$ cat src/rtl/fmcw_pkg.sv
// Shared definitions for the FMCW capture path: default FFT size and the
// writer/reader state encodings used by fft_frame_ctrl.
package fmcw_pkg;

  localparam int unsigned FFT_N = 1024;

  localparam logic [1:0] W_IDLE = 2'd0;
  localparam logic [1:0] W_ARM  = 2'd1;
  localparam logic [1:0] W_FILL = 2'd2;

  localparam logic [1:0] R_IDLE  = 2'd0;
  localparam logic [1:0] R_RUN   = 2'd1;
  localparam logic [1:0] R_FLUSH = 2'd2;

endpackage

$ cat src/rtl/sat_counter.sv
// Saturating up-counter: sticks at all-ones instead of wrapping.
module sat_counter #(
  parameter int unsigned WIDTH = 16
) (
  input  logic             clk_i,
  input  logic             rst_n,
  input  logic             inc_i,
  output logic [WIDTH-1:0] count_o
);

  always_ff @(posedge clk_i) begin
    if (!rst_n) begin
      count_o <= '0;
    end else if (inc_i && (count_o != '1)) begin
      count_o <= count_o + WIDTH'(1);
    end
  end

endmodule

$ cat src/rtl/fft_frame_ctrl.sv
// Ping-pong frame sequencer: writer fills one RAM bank from the FIR while the
// reader streams the other bank into the FFT and waits for its output to drain.
module fft_frame_ctrl
  import fmcw_pkg::*;
#(
  parameter int unsigned N         = FFT_N,
  parameter int unsigned ADDR_W    = $clog2(N),
  parameter int unsigned FRAME_W   = 16,
  parameter int unsigned FLUSH_LEN = N + 8
) (
  input  logic              clk_i,
  input  logic              rst_n,
  input  logic              enable_i,
  input  logic              sample_en_i,
  input  logic              fir_dvalid_i,
  input  logic              ramp_start_i,
  input  logic              rd_step_en_i,
  output logic              wr_en_o,
  output logic [ADDR_W:0]   wr_addr_o,
  output logic              rd_en_o,
  output logic [ADDR_W:0]   rd_addr_o,
  output logic              fft_rst_n_o,
  output logic              frame_done_o,
  output logic [FRAME_W-1:0] frame_ctr_o,
  output logic [FRAME_W-1:0] drop_ctr_o,
  output logic              overrun_o
);

  localparam int unsigned         FC_W       = $clog2(FLUSH_LEN + 1);
  localparam logic [ADDR_W-1:0]   IDX_LAST   = ADDR_W'(N - 1);
  localparam logic [FC_W-1:0]     FLUSH_LAST = FC_W'(FLUSH_LEN - 1);

  logic [1:0]        w_state;
  logic [1:0]        r_state;
  logic              wbank;
  logic              rbank;
  logic [ADDR_W-1:0] widx;
  logic [ADDR_W-1:0] ridx;
  logic [FC_W-1:0]   flush_cnt;

  logic wr_fire;
  logic fill_done;
  logic reader_done;
  logic reader_free;
  logic handoff;
  logic drop;

  assign wr_fire     = (w_state == W_FILL) && sample_en_i && fir_dvalid_i;
  assign fill_done   = wr_fire && (widx == IDX_LAST);
  assign reader_done = (r_state == R_FLUSH) && (flush_cnt == FLUSH_LAST);
  // A reader finishing its flush this very cycle is free to take the new bank.
  assign reader_free = (r_state == R_IDLE) || reader_done;
  assign handoff     = fill_done && reader_free;
  assign drop        = fill_done && !reader_free;

  always_ff @(posedge clk_i) begin
    if (!rst_n) begin
      w_state   <= W_IDLE;
      wbank     <= 1'b0;
      widx      <= '0;
      wr_en_o   <= 1'b0;
      wr_addr_o <= '0;
      overrun_o <= 1'b0;
    end else begin
      wr_en_o <= wr_fire;
      if (wr_fire) begin
        wr_addr_o <= {wbank, widx};
        widx      <= widx + ADDR_W'(1);
      end
      if (drop) begin
        overrun_o <= 1'b1;
      end
      case (w_state)
        W_IDLE: begin
          if (enable_i) w_state <= W_ARM;
        end
        W_ARM: begin
          if (!enable_i) begin
            w_state <= W_IDLE;
          end else if (ramp_start_i) begin
            w_state <= W_FILL;
            widx    <= '0;
          end
        end
        W_FILL: begin
          if (fill_done) begin
            w_state <= enable_i ? W_ARM : W_IDLE;
            if (handoff) wbank <= ~wbank;
          end
        end
        default: w_state <= W_IDLE;
      endcase
    end
  end

  always_ff @(posedge clk_i) begin
    if (!rst_n) begin
      r_state      <= R_IDLE;
      rbank        <= 1'b0;
      ridx         <= '0;
      flush_cnt    <= '0;
      rd_en_o      <= 1'b0;
      rd_addr_o    <= '0;
      fft_rst_n_o  <= 1'b0;
      frame_done_o <= 1'b0;
      frame_ctr_o  <= '0;
    end else begin
      rd_en_o      <= 1'b0;
      frame_done_o <= 1'b0;
      // Follows the state one cycle late, so a back-to-back handoff still
      // gives the FFT a single low reset cycle between frames.
      fft_rst_n_o  <= (r_state != R_IDLE) && !reader_done;
      case (r_state)
        R_RUN: begin
          if (rd_step_en_i) begin
            rd_en_o   <= 1'b1;
            rd_addr_o <= {rbank, ridx};
            ridx      <= ridx + ADDR_W'(1);
            if (ridx == IDX_LAST) begin
              r_state   <= R_FLUSH;
              flush_cnt <= '0;
            end
          end
        end
        R_FLUSH: begin
          if (reader_done) begin
            frame_done_o <= 1'b1;
            frame_ctr_o  <= frame_ctr_o + FRAME_W'(1);
            r_state      <= R_IDLE;
          end else begin
            flush_cnt <= flush_cnt + FC_W'(1);
          end
        end
        default: ;
      endcase
      if (handoff) begin
        r_state <= R_RUN;
        rbank   <= wbank;
        ridx    <= '0;
      end
    end
  end

  sat_counter #(
    .WIDTH(FRAME_W)
  ) u_drop_ctr (
    .clk_i  (clk_i),
    .rst_n  (rst_n),
    .inc_i  (drop),
    .count_o(drop_ctr_o)
  );

endmodule

$ cat config.mk
export PLATFORM = asap7
export DESIGN_NAME = fft_frame_ctrl
export DESIGN_NICKNAME = d
export VERILOG_FILES = /design/src/rtl/fmcw_pkg.sv /design/src/rtl/sat_counter.sv /design/src/rtl/fft_frame_ctrl.sv
export SDC_FILE = /design/constraint.sdc
export NUM_CORES = 1
export LEC_CHECK = 0
export BUFFER_PORTS_ARGS = -buffer_cell BUFx2_ASAP7_75t_R
export CELL_PAD_IN_SITES_DETAIL_PLACEMENT = 0
export CELL_PAD_IN_SITES_GLOBAL_PLACEMENT = 1
export CORE_MARGIN = 2
export CORE_UTILIZATION = 25
export CORNER = BC
export CTS_BUF_LIST = BUFx16f_ASAP7_75t_R
export CTS_CLUSTER_DIAMETER = 5
export CTS_CLUSTER_SIZE = 40
export DETAILED_ROUTE_END_ITERATION = 10
export PLACE_DENSITY = 0.52
export SETUP_SLACK_MARGIN = 10.0
export SLEW_MARGIN = 0
export SYNTH_ARGS = -nofsm -noshare
export SYNTH_HDL_FRONTEND = slang
export SYNTH_SLANG_ARGS = --single-unit
$ cat constraint.sdc
# times in ps, capacitances in fF
create_clock -name clk_i -period 230 [get_ports clk_i]
set_clock_uncertainty 10 [all_clocks]
set_input_delay 46 -clock clk_i [delete_from_list [all_inputs] [get_ports clk_i]]
set_output_delay 46 -clock clk_i [all_outputs]
set_load 2 [all_outputs]
$ cat asap7_excerpts/config.mk
# Some lines of asap7/config.mk
# The design's config.mk overrides what is set with ?=.
export DONT_USE_CELLS          = *x1p*_ASAP7* *xp*_ASAP7*
export DONT_USE_CELLS          += SDF* ICG*
export IO_PLACER_H             ?= M4
export IO_PLACER_V             ?= M5
export PLACE_DENSITY ?= 0.60
export MIN_ROUTING_LAYER       ?= M2
export MIN_CLK_ROUTING_LAYER   ?= M4
export MAX_ROUTING_LAYER       ?= M7
$ cat asap7_excerpts/tech.lef
# Some lines of asap7/lef/asap7_tech_1x_201209.lef
LAYER M1
  TYPE ROUTING ;
  DIRECTION VERTICAL ;
  PITCH 0.036 ;
  WIDTH 0.018 ;
END M1
LAYER M2
  TYPE ROUTING ;
  DIRECTION HORIZONTAL ;
  WIDTH 0.018 ;
  PITCH 0.045 0.036 ;
END M2
LAYER M3
  TYPE ROUTING ;
  DIRECTION VERTICAL ;
  PITCH 0.036 ;
  WIDTH 0.018 ;
END M3
LAYER M4
  TYPE ROUTING ;
  DIRECTION HORIZONTAL ;
  PITCH 0.048 ;
  WIDTH 0.024 ;
END M4
LAYER M5
  TYPE ROUTING ;
  DIRECTION VERTICAL ;
  PITCH 0.048 ;
  WIDTH 0.024 ;
END M5
LAYER M6
  TYPE ROUTING ;
  DIRECTION HORIZONTAL ;
  PITCH 0.064 ;
  WIDTH 0.032 ;
END M6
LAYER M7
  TYPE ROUTING ;
  DIRECTION VERTICAL ;
  PITCH 0.064 ;
  WIDTH 0.032 ;
  TYPE ROUTING ;
  DIRECTION VERTICAL ;
END M7
# Some lines of asap7/lef/asap7sc7p5t_28_R_1x_220121a.lef
SITE asap7sc7p5t
  CLASS CORE ;
  SIZE 0.054 BY 0.270 ;
END asap7sc7p5t
$ cat asap7_excerpts/setRC.tcl
# Some lines of asap7/setRC.tcl
# kohm/um and fF/um, for estimates until the routed wires are extracted.
set_layer_rc -layer M2 -resistance 4.62311E-02 -capacitance 1.84542E-01
set_layer_rc -layer M3 -resistance 3.63251E-02 -capacitance 1.53955E-01
set_layer_rc -layer M4 -resistance 2.03083E-02 -capacitance 1.89434E-01
set_layer_rc -layer M5 -resistance 1.93005E-02 -capacitance 1.71593E-01
set_layer_rc -layer M6 -resistance 1.18619E-02 -capacitance 1.76146E-01
set_layer_rc -layer M7 -resistance 1.25311E-02 -capacitance 1.47030E-01
set_wire_rc -signal -resistance 3.23151E-02 -capacitance 1.73323E-01
set_wire_rc -clock -resistance 5.13971E-02 -capacitance 1.44549E-01
$ cat asap7_excerpts/cells.lib
/* Parts of the Liberty data used for synthesis and timing (excerpt, values as in the source). It
   holds, for a selection of cell families, the type with the most instances after synthesis of run
   1. It also covers part of the worst setup path after layout of run 1. Some of that path's arcs
   have their delay table, with only the index points near the path's slews and loads. Units and
   nominal conditions, the same in each file, are given once. Other cells, attributes and tables are
   omitted. */
/* asap7/lib/NLDM/asap7sc7p5t_INVBUF_RVT_FF_nldm_220122.lib.gz */
library (asap7sc7p5t_INVBUF_RVT_FF_nldm_211120) {
  delay_model : table_lookup;
  capacitive_load_unit (1,ff);
  leakage_power_unit : "1pW";
  time_unit : "1ps";
  voltage_unit : "1V";
  nom_temperature : 0;
  nom_voltage : 0.77;
  operating_conditions (PVT_0P77V_0C) {
    process : 1;
    temperature : 0;
    voltage : 0.77;
  }
  lu_table_template (delay_template_7x7_x1) {
    variable_1 : input_net_transition;
    variable_2 : total_output_net_capacitance;
  }
  cell (BUFx6f_ASAP7_75t_R) {
    area : 0.1458;
    pin (Y) {
      direction : output;
      function : "A";
      max_capacitance : 184.32;
      timing () {
        related_pin : "A";
        timing_sense : positive_unate;
        timing_type : combinational;
        cell_fall (delay_template_7x7_x1) {
          index_1 ("10, 20");
          index_2 ("2.88, 5.76, 11.52");
          values ( \
            "13.3651, 14.9841, 17.745", \
            "16.4406, 18.0847, 20.795" \
          );
        }
      }
    }
    pin (A) {
      direction : input;
      capacitance : 1.33316;
    }
  }
  cell (INVx1_ASAP7_75t_R) {
    area : 0.04374;
    leakage_power () {
      value : 32.6162;
    }
    pin (Y) {
      direction : output;
      function : "!A";
      max_capacitance : 46.08;
    }
    pin (A) {
      direction : input;
      capacitance : 0.683716;
    }
  }
}
/* asap7/lib/NLDM/asap7sc7p5t_SIMPLE_RVT_FF_nldm_211120.lib.gz */
library (asap7sc7p5t_SIMPLE_RVT_FF_nldm_250407) {
  lu_table_template (delay_template_7x7) {
    variable_1 : input_net_transition;
    variable_2 : total_output_net_capacitance;
  }
  cell (AND2x2_ASAP7_75t_R) {
    area : 0.08748;
    pin (Y) {
      direction : output;
      function : "(A * B)";
      max_capacitance : 92.16;
      timing () {
        related_pin : "B";
        timing_sense : positive_unate;
        timing_type : combinational;
        cell_rise (delay_template_7x7) {
          index_1 ("5, 10, 20");
          index_2 ("1.44, 2.88");
          values ( \
            "14.5526, 17.064", \
            "16.0074, 18.5079", \
            "18.674, 21.1732" \
          );
        }
      }
    }
    pin (A) {
      direction : input;
      capacitance : 0.565527;
    }
    pin (B) {
      direction : input;
      capacitance : 0.577011;
    }
  }
  cell (NAND2x1_ASAP7_75t_R) {
    area : 0.08748;
    cell_leakage_power : 73.0228;
    leakage_power () {
      value : 73.0228;
    }
    pin (Y) {
      direction : output;
      function : "(!A) + (!B)";
      max_capacitance : 46.08;
    }
    pin (A) {
      direction : input;
      capacitance : 1.07898;
    }
    pin (B) {
      direction : input;
      capacitance : 1.08055;
    }
  }
  cell (OR3x1_ASAP7_75t_R) {
    area : 0.08748;
    pin (Y) {
      direction : output;
      function : "(A) + (B) + (C)";
      max_capacitance : 46.08;
      timing () {
        related_pin : "B";
        timing_sense : positive_unate;
        timing_type : combinational;
        cell_fall (delay_template_7x7) {
          index_1 ("5, 10, 20");
          index_2 ("0.72, 1.44, 2.88, 5.76");
          values ( \
            "19.2169, 21.7814, 26.0397, 33.4254", \
            "20.2748, 22.8326, 27.0857, 34.4821", \
            "22.4748, 25.0305, 29.2927, 36.6892" \
          );
        }
      }
    }
    pin (A) {
      direction : input;
      capacitance : 0.653695;
    }
    pin (B) {
      direction : input;
      capacitance : 0.613187;
    }
    pin (C) {
      direction : input;
      capacitance : 0.646268;
    }
  }
  cell (OR5x1_ASAP7_75t_R) {
    area : 0.11664;
    pin (Y) {
      direction : output;
      function : "(A) + (B) + (C) + (D) + (E)";
      max_capacitance : 46.08;
      timing () {
        related_pin : "B";
        timing_sense : positive_unate;
        timing_type : combinational;
        cell_fall (delay_template_7x7) {
          index_1 ("20, 40");
          index_2 ("1.44, 2.88");
          values ( \
            "33.8186, 38.9584", \
            "37.9151, 43.0967" \
          );
        }
      }
    }
    pin (A) {
      direction : input;
      capacitance : 0.56734;
    }
    pin (B) {
      direction : input;
      capacitance : 0.522478;
    }
    pin (C) {
      direction : input;
      capacitance : 0.520474;
    }
    pin (D) {
      direction : input;
      capacitance : 0.52088;
    }
    pin (E) {
      direction : input;
      capacitance : 0.561649;
    }
  }
  cell (XNOR2x2_ASAP7_75t_R) {
    area : 0.16038;
    pin (Y) {
      direction : output;
      function : "(A * B) + (!A * !B)";
      max_capacitance : 92.16;
      timing () {
        related_pin : "B";
        timing_sense : non_unate;
        timing_type : combinational;
        cell_rise (delay_template_7x7) {
          index_1 ("10, 20");
          index_2 ("1.44, 2.88");
          values ( \
            "21.748, 24.0141", \
            "24.3823, 26.647" \
          );
        }
      }
    }
    pin (A) {
      direction : input;
      capacitance : 1.08224;
    }
    pin (B) {
      direction : input;
      capacitance : 1.01434;
    }
  }
}
/* asap7/lib/NLDM/asap7sc7p5t_SEQ_RVT_FF_nldm_220123.lib */
library (asap7sc7p5t_SEQ_RVT_FF_nldm_220123) {
  lu_table_template (delay_template_7x7) {
    variable_1 : input_net_transition;
    variable_2 : total_output_net_capacitance;
  }
  cell (DFFHQNx1_ASAP7_75t_R) {
    area : 0.2916;
    leakage_power () {
      value : 150.698;
    }
    pin (QN) {
      direction : output;
      function : "IQN";
      max_capacitance : 46.08;
      timing () {
        related_pin : "CLK";
        timing_sense : non_unate;
        timing_type : rising_edge;
        cell_fall (delay_template_7x7) {
          index_1 ("10, 20, 40");
          index_2 ("0.72, 1.44, 2.88");
          values ( \
            "33.746, 37.3171, 43.095", \
            "36.461, 40.0331, 45.8049", \
            "40.3932, 43.9543, 49.7248" \
          );
        }
      }
    }
    pin (CLK) {
      direction : input;
      capacitance : 0.52201;
    }
    pin (D) {
      direction : input;
      capacitance : 0.62135;
    }
    ff (IQN,IQNN) {
      clocked_on : "CLK";
      next_state : "!D";
    }
  }
}
# --- Use of the excerpt's cells after synthesis of run 1 ---
synth_cell_usage:
  columns: ["lib_cell", "n", "total_area_um2"]
  rows:
  - ["DFFHQNx1", 96, 27.994]
  - ["INVx1", 77, 3.368]
  - ["NAND2x1", 44, 3.849]
  - ["AND2x2", 23, 2.012]
  - ["OR3x1", 19, 1.662]
  - ["XNOR2x2", 11, 1.764]
  - ["OR5x1", 6, 0.700]
  - ["BUFx6f", 2, 0.292]
  - ["types not in the excerpt (26)", 206, 21.710]
  - ["total", 484, 63.350]

# --- Worst setup path after layout of run 1, arc by arc ---
# Loads are pin plus wire capacitance. Wire resistance can move a delay away from a plain table lookup.
layout_launch:
  path_kind: "register -> register"
  launch_clock_arrival_ps: 38.7
layout_arcs:
  columns: ["lib_cell", "arc", "edge_in_out", "input_wire_delay_ps", "input_transition_ps", "output_load_fF", "cell_delay_ps"]
  rows:
  - ["DFFHQNx1", "CLK -> QN", "rise -> fall", 0.0, 11.3, 1.49, 37.8]
  - ["OR3x1", "B -> Y", "fall -> fall", 0.2, 17.7, 3.01, 29.0]
  - ["OR5x1", "B -> Y", "fall -> fall", 0.2, 20.2, 1.93, 35.5]
  - ["OR2x6", "B -> Y", "fall -> fall", 0.2, 18.3, 5.03, 22.6]
  - ["OR3x1", "B -> Y", "fall -> fall", 1.4, 11.5, 1.34, 22.8]
  - ["BUFx6f", "A -> Y", "fall -> fall", 0.0, 12.1, 10.68, 17.4]
  - ["XNOR2x2", "B -> Y", "fall -> rise", 1.4, 14.2, 0.75, 21.8]
  - ["AND2x2", "B -> Y", "rise -> rise", 0.1, 6.8, 0.73, 13.8]
layout_path_end:
  arrival_ps: 242.8
  required_time_ps: 248.4
  setup_slack_ps: 5.6

==> summary.txt, run 1 <==
Run status
  • Outcome: completed

Placement
  • Dpl hpwl: ~1.0 mm
  • Area after DPL: 75.5 µm²
  • Pre-CTS setup slack: -1.61 ps
  • PortBufs: 65
  • Placer Congestion: just over 0.5

Finish
  • Diodes inserted: 0
  • Share of layout cells above drive strength 1: 44.4%
  • Final Util: ~33%
  • Net count, final: between 600 and 700
  • Area Overhead vs Synth: 27.9%
  • Layout Cell Area excl Fill: 81.1 µm²
  • Fill cells: ~1200

Power and ir drop
  • PD cells: 18000 mW/mm²
  • Leak pwr: slightly above 60 nW
  • Maximum vdd drop: slightly above 6 mV
  • Design Power: ~1.5 mW

Global routing
  • Total GRT Usage: 4.10%
  • Largest net degree at the start of global routing: 27
  • Global route overflow: 0
  • Number of global-route vias before repair: between 4000 and 5000
  • First-pass GRT wire length: 2.09 mm

Clock tree
  • Clock Pin Slew Worst Setup and Hold Paths: 11 ps
  • Clock Path Buffers: 2
  • Sink Count: 96
  • CTS Buf Count: 9
  • CTS tree: built
  • CTS root buffer: BUFx16f
  • H-tree depth: 3
  • Worst skew pair latency: ~39 ps

Run
  • Maxcap violations: 0

Synthesis
  • Cell count after synthesis: between 400 and 500
  • Post-synth top cells: DFFHQNx1 (96), INVx1 (77), NAND2x1 (44), AND3x1 (35), OA211x2 (35)
  • Top-count cell post-synth: DFFHQNx1
  • Synth area leaders: DFFHQNx1 (44%), OA211x2 (6.4%), NAND2x1 (6.1%), INVx1 (5.3%), AND3x1 (4.8%)
  • Yosys Warn Count: 1
  • Sequential-to-total area share from yosys stat: 44.2%
  • Post-Syn Area per Cell: 0.131 µm²
  • Syn nets: slightly below 500
  • Top_reg_cell synth: DFFHQNx1
  • Async set-reset flop share out of synthesis: 0%
  • Mapped cell area: 63.4 µm²
  • Synth cell types: 34
  • Yosys top cell by area: DFFHQNx1
  • Flops & latches, synth: 96
  • Top cell type's share of synthesized area: around 44%

Setup path
  • Arr. time, crit path: around 240 ps
  • Worst setup EP type: register
  • CP max FO: 11
  • Critical path class: reg2reg
  • Worst EP required: around 250 ps
  • Startpoint Class: register

Floorplanning
  • Die Y: about 20 µm
  • Core area: between 200 and 250 µm²
  • # rows: between 50 and 60
  • DIE AREA: 397 µm²
  • DIE WIDTH: 19.9 µm
  • I/O pin cnt: 66
  • Initial Utilization: 25.6%

Timing
  • Period utilisation layout: a little over nine tenths
  • Worst Tran Pin Value: 67.0 ps
  • RSZ-0062 raised after global routing: yes
  • Fmax: 4460 MHz
  • Relative slew slack: 79.0%
  • Hold Vio Cnt, Final: 0
  • Setup TNS: 0 ps
  • Crit path time final: between 200 and 250 ps
  • Fin worst setup slack: 5.60 ps
  • # setup viols final: 0
  • Final Max Tran Viols: 0

Routing
  • DR WL/cell: about 1.8 µm
  • ANT nets after route: 0
  • DR DRC count: 0
  • Vias/cell: ~6.1
  • Detailed Routing Iterations Pass 1: 4
  • Detailed Route Iter0 Violations: ~110
  • Vias: about 4500
  • Detailed-route wire length: 1.33 mm

Hold path
  • HP Class: in2reg
==> worst paths after layout <==
kind,from,end,slack (ps),cells past startpoint
hold / removal,enable_i,w_state[0],26,2
hold reg to reg,u_drop_ctr.count_o[15],u_drop_ctr.count_o[15],31,1
setup reg to reg,widx[5],u_drop_ctr.count_o[0],6,7
setup / recovery,widx[5],u_drop_ctr.count_o[0],6,7
==> worst max-delay path: stages (launching register included) <==
cell,delay (ps)
DFFHQNx1,38
OR3x1,29
OR5x1,36
OR2x6,23
OR3x1,23
BUFx6f,17
XNOR2x2,22
AND2x2,14
==> layer usage <==
layer  up-vias  part of all wire [%]  global-route usage [%]  wire (µm)
M1        1871                     -                       -          -
M2        2412                    45                    9.40        602
M3         129                    44                    7.62        590
M4          38                   7.7                    1.73        102
M5           0                   2.9                    1.31         38
M6           0                     0                       0          0
M7           -                     0                       0          0
==> cells in the final DEF (no fill, tap or decap), types with 6 or more instances in the layout <==
cell      netlist  routed
OR3x1          19      17
BUFx2          16      65
INVx1          77      77
OR4x1          24      22
DFFHQNx1       96      93
AND3x1         35      35
XNOR2x2        11      11
OA21x2          7       7
BUFx3           2      69
XOR2x2          8       8
AND2x2         23      22
OA211x2        35      35
OAI21x1        19      19
BUFx16f         0      12
OR5x1           6       6
OR2x2          18      17
NAND2x1        44      44
==> sequential cells by signal, summed over array words and instances, names as in the netlist, 2 cells and up <==
register / cells
frame_ctr_o: 16
u_drop_ctr.count_o: 16
flush_cnt: 11
rd_addr_o: 11
wr_addr_o: 11
ridx: 10
widx: 10
r_state: 2
w_state: 2
==> power by group <==
| part | switching [mW] | internal (mW) |
|---|---|---|
| Sequential | 0.00283 | 0.636 |
| Combinational | 0.0275 | 0.0204 |
| Clock | 0.287 | 0.486 |
| Total | 0.317 | 1.14 |
==> repair_timing <==
item | 4_1_cts | 5_1_grt
endpoints found under the setup margin | 6 | 33
resized for setup | 2 | 3
setup buffers | 3 | 9
hold buffers | 0 | 0
endpoints found under the hold margin | 0 | 0
cloned | 0 | 0
pin swaps | 5 | 15
==> per-stage QoR <==
stage	instances	hold WS, ps
2_1_floorplan	484	28.7
3_3_place_gp	705	30.0
3_5_place_dp	705	30.3
4_1_cts	724	21.4
5_1_grt	733	24.0
6_report	733	25.8
==> cell families after synthesis <==
| kind of cell | count (synthesis) | synth area share (%) |
|---|---|---|
| compound gates | 76 | 13.7 |
| xor+xnor | 20 | 5.09 |
| buf+inv | 99 | 8.26 |
| flops | 96 | 44.2 |
| simple gates | 193 | 28.7 |
==> layout make-up <==
class,count,area [µm²],area share (%)
multi-input cells,289,30.3,37.4
flip-flops and latches,96,28.0,34.6
repair buffers,139,11.5,14.2
clock buffers,12,3.85,4.75
well taps,116,3.38,4.17
inverters,77,3.37,4.16
clock inverters,4,0.612,0.756
Power figures use the tool's default switching activity.
==> inputs of run 2 (changes only) <==
Settings changed: CORE_UTILIZATION 25 to 35, MAX_ROUTING_LAYER set to M5, PLACE_DENSITY 0.52 to 0.68.
==> run 2 against run 1 <==
Net effect: clock power decreased by 20%; via count rose by 1.2%; non-clock buffer count rose by 3; count of clock-buffer cells in the layout decreased by 3; global-route usage up 2.5 points; critical endpoint is now u_drop_ctr.count_o[1]; cell area is 1.9% lower; critical path type unchanged; largest power group is now sequential cells; final cell count decreased by 2.0%; worst hold slack got worse by 7.7 ps; wire length decreased by 6.7%; core utilization is 12 points higher.
==> summary.txt, run 2 (synthesis results as in run 1) <==
Placement
  • Dpl hpwl: 946 µm (was 1.01 mm)
  • Area after DPL: 75.1 µm² (was 75.5 µm²)
  • PortBufs: 65 (unchanged)
  • Cells after DPL: 690 (was 705)
  • Pre-CTS setup slack: -2.32 ps (was -1.61 ps)
  • Placer Congestion: 0.610 (was 0.508)

Setup path
  • CP max FO: 6 (was 11)
  • Critical path class: reg2reg (unchanged)
  • Worst setup EP type: register (unchanged)
  • Worst R2R End: u_drop_ctr.count_o[1] (was u_drop_ctr.count_o[0])
  • Arr. time, crit path: 241 ps (was 243 ps)
  • Worst reg2reg path startpoint: widx[3] (was widx[5])
  • R2R depth: 7 (unchanged)
  • Destination of the critical timing path: u_drop_ctr.count_o[1] (was u_drop_ctr.count_o[0])
  • Startpoint Class: register (unchanged)
  • Worst EP required: 248 ps (about the same)
  • Worst setup startpoint: widx[3] (was widx[5])
  • CP peak stage delay: 38 ps (about the same)
  • Slowest-stage cell, CP: DFFHQNx1 (unchanged)
  • Reg2reg setup slack: 8 ps (was 6 ps)
  • Worst-path cell chain: OR3x1, OR5x1, OR2x6, OR3x2, BUFx6f, OAI21x1, OA211x2 (was OR3x1, OR5x1, OR2x6, OR3x1, BUFx6f, XNOR2x2, AND2x2)

Global routing
  • Largest net degree at the start of global routing: 25 (was 27)
  • Global route overflow: 0 (unchanged)
  • Number of global-route vias before repair: 4254 (was 4235)
  • Total GRT Usage: 6.58% (was 4.10%)
  • First-pass GRT wire length: 2.02 mm (was 2.09 mm)

Timing
  • Crit path time final: 222 ps (was 224 ps)
  • Fmax: 4490 MHz (was 4460 MHz)
  • Hold Vio Cnt, Final: 0 (unchanged)
  • Relative slew slack: 79.3% (was 79.0%)
  • # setup viols final: 0 (unchanged)
  • Setup TNS: 0 ps (unchanged)
  • Fin worst setup slack: 7.51 ps (was 5.60 ps)
  • Worst Tran Pin Value: 66.2 ps (was 67.0 ps)
  • Final Max Tran Viols: 0 (unchanged)
  • RSZ-0062 raised after global routing: yes (unchanged)
  • Period utilisation layout: 96.7% (was 97.6%)

Finish
  • Top Registers: frame_ctr_o (16), u_drop_ctr.count_o (16) (unchanged)
  • Diodes inserted: 0 (unchanged)
  • Area Overhead vs Synth: 25.5% (was 27.9%)
  • Leading cell type in the layout, fill and taps excluded: DFFHQNx1 (unchanged)
  • Commonest cells after routing, fill and taps aside: DFFHQNx1 (93), INVx1 (79), BUFx3 (73) (was DFFHQNx1 (93), INVx1 (77), BUFx3 (69))
  • Layout Cell Area excl Fill: 79.5 µm² (was 81.1 µm²)
  • Share of layout cells above drive strength 1: 44.4% (about the same)
  • Net count, final: 622 (was 619)
  • Post-layout instance count excluding filler cells: 718 (was 733)

Clock tree
  • Hold Buf Count CTS: 0 (unchanged)
  • Clock Pin Slew Worst Setup and Hold Paths: 11 ps (about the same)
  • Worst skew pair latency: 39 ps (about the same)
  • H-tree depth: 3 (unchanged)
  • CTS Buf Count: 9 (unchanged)
  • CTS root buffer: BUFx16f (unchanged)
  • Sink Count: 96 (unchanged)
  • CTS tree: built (unchanged)
  • Clock Path Buffers: 2 (unchanged)

Power and ir drop
  • Internal power: 1.02 mW (was 1.14 mW)
  • Logic pwr share: 3.7% (was 3.3%)
  • Maximum vdd drop: 7.21 mV (was 6.23 mV)
  • PD cells: 16500 mW/mm² (was 18000 mW/mm²)
  • Clock power frac: 47.4% (was 52.9%)
  • Leak pwr: 60.3 nW (was 61.0 nW)
  • Reg power frac: 48.9% (was 43.8%)
  • Sw Ratio: 21.9% (was 21.7%)
  • Switching Power: 0.287 mW (was 0.317 mW)

Floorplanning
  • I/O pin cnt: 66 (unchanged)
  • Core area: 177 µm² (was 248 µm²)
  • Initial Utilization: 35.8% (was 25.6%)
  • DIE AREA: 305 µm² (was 397 µm²)
  • # rows: 49 (was 58)
  • Die Y: 17.5 µm (was 19.9 µm)
  • DIE WIDTH: 17.5 µm (was 19.9 µm)

Routing
  • Vias/cell: 6.27 (was 6.07)
  • ANT nets after route: 0 (unchanged)
  • Detailed Route Iter0 Violations: 104 (was 107)
  • Detailed Routing Iterations Pass 1: 3 (was 4)
  • DR WL/cell: 1.73 µm (was 1.82 µm)
  • Detailed-route wire length: 1.24 mm (was 1.33 mm)
  • Vias: 4502 (was 4450)
  • DR DRC count: 0 (unchanged)

Run status
  • Outcome: completed (unchanged)

Hold path
  • HP Class: in2reg (unchanged)

Run
  • Maxcap violations: 0 (unchanged)
==> run 2: cell count changes in the layout (fill, tap and decap cells not counted), moves of 2 or more <==
cell / delta
BUFx3: +4
INVx1: +2
BUFx16f: -3
INVx2: +3
==> run 2: power by group through the flow <==
stage / combinational, mW / clock (mW) / sequential, mW
final: 0.0486 / 0.621 / 0.640
after detailed placement: 0.0466 / 0 / 0.658
after CTS: 0.0468 / 0.629 / 0.641
after global placement: 0.0466 / 0 / 0.658
after floorplan: 0.0386 / 0 / 0.657
after global routing: 0.0510 / 0.649 / 0.639
==> run 2: worst min path at each step <==
| stage | start | to | slack [ps] | depth (start not counted) |
|---|---|---|---|---|
| finish | rst_n | r_state[1] | 18 | 2 |
| global route | rst_n | r_state[1] | 17 | 2 |
| CTS | rst_n | r_state[1] | 17 | 2 |
| detailed placement | u_drop_ctr.count_o[15] | u_drop_ctr.count_o[15] | 30 | 1 |
| global placement | u_drop_ctr.count_o[15] | u_drop_ctr.count_o[15] | 30 | 1 |
| floorplan | u_drop_ctr.count_o[15] | u_drop_ctr.count_o[15] | 29 | 1 |
==> run 2: final cells by class <==
| class | instances | area (µm²) |
|---|---|---|
| Multi-Input combinational cell | 289 | 30.3 |
| Clock buffer | 9 | 2.89 |
| Timing Repair Buffer | 142 | 11.6 |
| Tap cell | 98 | 2.86 |
| Sequential cell | 96 | 28.0 |
| Clock inverter | 7 | 0.408 |
| Fill cell | 894 | 97.7 |
| Inverter | 77 | 3.37 |
==> run 2: metrics by stage <==
stage                     hold WS, ps  power (mW)  utilization (%)
after CTS                        16.9        1.32             44.2
after detailed placement         30.3       0.704             42.4
after global routing             16.9        1.34             44.9
after global placement           29.7       0.704             42.4
final                            18.0        1.31             44.9
after floorplan                  28.7       0.695                -
==> run 2: worst max-delay path, delay by kind of cell, from the launching register on <==
family / cells / cell delay [ps]
compound gates: 2 / 27
buf+inv: 1 / 18
flops: 1 / 38
simple gates: 4 / 115
==> run 2: repair_timing <==
item	4_1_cts	5_1_grt
resized for setup	1	4
setup buffers	0	11
cloned	0	1
setup endpoints to repair	7	24
pin swaps	0	15
==> run 2: routing by layer <==
| layer | share of wire, % | routed length [µm] | track usage (%) | vias to the layer above |
|---|---|---|---|---|
| M1 | - | - | - | 1877 |
| M2 | 42 | 528 | 11.1 | 2405 |
| M3 | 47 | 584 | 9.78 | 179 |
| M4 | 8.1 | 101 | 2.44 | 41 |
| M5 | 2.3 | 29 | 1.40 | 0 |
| M6 | 0 | 0 | - | 0 |
| M7 | 0 | 0 | - | - |
==> inputs of run 3 (changes only) <==
--- a/constraint.sdc
+++ b/constraint.sdc
@@ -4,3 +4,3 @@
 set_input_delay 46 -clock clk_i [delete_from_list [all_inputs] [get_ports clk_i]]
 set_output_delay 46 -clock clk_i [all_outputs]
-set_load 2 [all_outputs]
+set_load 10 [all_outputs]
==> run 3 against run 2 <==
Net effect: critical path depth stayed put; core utilization is 0.93 points higher; cell area is 2.1% higher; wire length hardly changed; via count is 0.47% lower; non-clock buffer count is 12 higher; final cell count is 1.7% higher; setup slack better by 0.99 ps; sequential share of layout area is 0.73 points lower; largest cell class unchanged; largest power group is now the clock network.
==> summary.txt, run 3 (synthesis results as in run 1) <==
Finish
  • Post-layout instance count excluding filler cells: 730 (was 718)
  • Area Overhead vs Synth: 28.1% (was 25.5%)
  • Fill cells: 886 (was 894)
  • Top Registers: frame_ctr_o (16), u_drop_ctr.count_o (16) (unchanged)
  • Area of the multi-input gates: 30.3 µm² (unchanged)
  • Share of layout cells above drive strength 1: 45.6% (was 44.4%)
  • Net count, final: 634 (was 622)
  • Leading cell type in the layout, fill and taps excluded: DFFHQNx1 (unchanged)
  • Commonest cells after routing, fill and taps aside: DFFHQNx1 (94), BUFx3 (83), INVx1 (77) (was DFFHQNx1 (93), INVx1 (79), BUFx3 (73))
  • Diodes inserted: 0 (unchanged)
  • Register area: 28.0 µm² (about the same)

Timing
  • Final Max Tran Viols: 0 (unchanged)
  • Setup TNS: 0 ps (unchanged)
  • # setup viols final: 0 (unchanged)
  • Period utilisation layout: 96.3% (was 96.7%)
  • Fmax: 4510 MHz (was 4490 MHz)
  • Crit path time final: 222 ps (about the same)
  • RSZ-0062 raised after global routing: yes (unchanged)
  • Relative slew slack: 80.9% (was 79.3%)
  • Hold Vio Cnt, Final: 0 (unchanged)
  • Worst Tran Pin Value: 61.2 ps (was 66.2 ps)

Floorplanning
  • # rows: 49 (unchanged)
  • I/O pin cnt: 66 (unchanged)
  • Initial Utilization: 35.8% (unchanged)
  • Die Y: 17.5 µm (unchanged)
  • DIE AREA: 305 µm² (unchanged)
  • DIE WIDTH: 17.5 µm (unchanged)
  • Core area: 177 µm² (unchanged)

Placement
  • Cells after DPL: 696 (was 690)
  • PortBufs: 65 (unchanged)
  • Placer Congestion: 0.597 (was 0.610)
  • Dpl hpwl: 947 µm (was 946 µm)

Setup path
  • Slowest-stage cell, CP: DFFHQNx1 (unchanged)
  • Startpoint Class: register (unchanged)
  • Critical path class: reg2reg (unchanged)
  • CP peak stage delay: 39 ps (was 38 ps)
  • CP top delay family: simple AND/OR/NAND/NOR gates (unchanged)
  • Buf/Inv on CP: 1 (unchanged)
  • Reg2reg setup slack: 8 ps (about the same)
  • Worst setup EP type: register (unchanged)
  • CP max FO: 4 (was 6)
  • Worst EP required: 249 ps (was 248 ps)
  • Worst-path cell chain: AND4x1, NAND2x1, OR4x1, BUFx6f, OR5x1, XNOR2x2, AND2x2 (was OR3x1, OR5x1, OR2x6, OR3x2, BUFx6f, OAI21x1, OA211x2)
  • Arr. time, crit path: 240 ps (was 241 ps)

Run status
  • Outcome: completed (unchanged)

Hold path
  • HP Class: in2reg (unchanged)

Clock tree
  • H-tree depth: 3 (unchanged)
  • CTS tree: built (unchanged)
  • Clock Path Buffers: 2 (unchanged)
  • Hold Buf Count CTS: 0 (unchanged)
  • CTS root buffer: BUFx16f (unchanged)
  • CTS Buf Count: 9 (unchanged)
  • Worst skew pair latency: 40 ps (was 39 ps)
  • Sink Count: 96 (unchanged)
  • Clock Pin Slew Worst Setup and Hold Paths: 10 ps (was 11 ps)

Routing
  • ANT nets after route: 0 (unchanged)
  • Vias/cell: 6.14 (was 6.27)
  • DR DRC count: 0 (unchanged)
  • Detailed-route wire length: 1.24 mm (about the same)
  • Vias: 4481 (was 4502)
  • Detailed Route Iter0 Violations: 40 (was 104)
  • Detailed Routing Iterations Pass 1: 3 (unchanged)
  • DR WL/cell: 1.70 µm (was 1.73 µm)

Global routing
  • Total GRT Usage: 6.55% (was 6.58%)
  • Global route overflow: 0 (unchanged)
  • M4 Usage GRT: 2.07% (was 2.44%)
  • First-pass GRT wire length: 2.02 mm (about the same)
  • M2 Usage GRT: 11.1% (about the same)
  • Number of global-route vias before repair: 4331 (was 4254)
  • Gr busiest metal: M2 (unchanged)
  • Largest net degree at the start of global routing: 32 (was 25)
  • GRT M3 Usage: 9.83% (was 9.78%)

Power and ir drop
  • Design Power: 1.36 mW (was 1.31 mW)
  • Sw Ratio: 21.7% (was 21.9%)
  • Reg power frac: 47.2% (was 48.9%)
  • PD cells: 16700 mW/mm² (was 16500 mW/mm²)
  • Logic pwr share: 3.6% (was 3.7%)
  • Switching Power: 0.295 mW (was 0.287 mW)
  • Leak pwr: 63.2 nW (was 60.3 nW)
  • Clock power frac: 49.1% (was 47.4%)
  • Internal power: 1.06 mW (was 1.02 mW)
  • Maximum vdd drop: 4.64 mV (was 7.21 mV)

Run
  • Maxcap violations: 0 (unchanged)
## run 3: cell count changes in the layout (fill, tap and decap cells not counted), sizes merged
cell	previous run	this run
INV	84	83
BUF	151	164
## run 3: timing repair
action / 4_1_cts / 5_1_grt
endpoints found under the setup margin: 9 / 19
gates resized for setup: 2 / 3
setup buffers: 5 / 13
pin swaps: 6 / 15
## run 3: worst reg2reg max path, stage delays in order, from the launching register on
cell	delay, ps
DFFHQNx1	39
AND4x1	31
NAND2x1	11
OR4x1	27
BUFx6f	16
OR5x1	39
XNOR2x2	24
AND2x2	14
## run 3: path summary, 6_finish.rpt
path                                              from                      to  cells past startpoint
worst min register to register  u_drop_ctr.count_o[15]  u_drop_ctr.count_o[15]                      1
worst min-delay path                             rst_n              r_state[1]                      2
worst max register to register            flush_cnt[5]         frame_ctr_o[14]                      7
worst max-delay path                      flush_cnt[5]         frame_ctr_o[14]                      7
## run 3: layout make-up
class,instances,area share (%)
Clock buffer,10,3.95
Clock inverter,6,0.485
Sequential cell,96,34.5
Tap cell,98,3.52
Multi-Input combinational cell,289,37.4
Inverter,77,4.15
Timing Repair Buffer,154,16.0
## run 3: stage by stage
| stage | setup WS (ps) | util [%] | hold slack [ps] | cell area [µm²] |
|---|---|---|---|---|
| after CTS | 5.61 | 45.1 | 16.3 | 79.9 |
| final | 8.50 | 45.8 | 18.3 | 81.2 |
| after detailed placement | -0.736 | 42.7 | 30.0 | 75.7 |
| after global placement | 0.882 | 42.7 | 29.6 | 75.7 |
| after floorplan | -5.83 | - | 28.7 | 63.7 |
| after global routing | 3.29 | 45.8 | 17.5 | 81.2 |
## run 3: power groups by stage
| stage | Sequential (mW) | Combinational (mW) | Clock [mW] |
|---|---|---|---|
| after floorplan | 0.657 | 0.0418 | 0 |
| after global placement | 0.657 | 0.0495 | 0 |
| after detailed placement | 0.657 | 0.0498 | 0 |
| after CTS | 0.640 | 0.0499 | 0.675 |
| after global routing | 0.639 | 0.0520 | 0.696 |
| final | 0.640 | 0.0494 | 0.666 |
## run 3: routing by layer
metal  up-vias  wire length (µm)
M2        2376               531
M3         162               587
M5           0                29
M6           0                 0
M7           -                 0
M4          42                95
M1        1901                 -
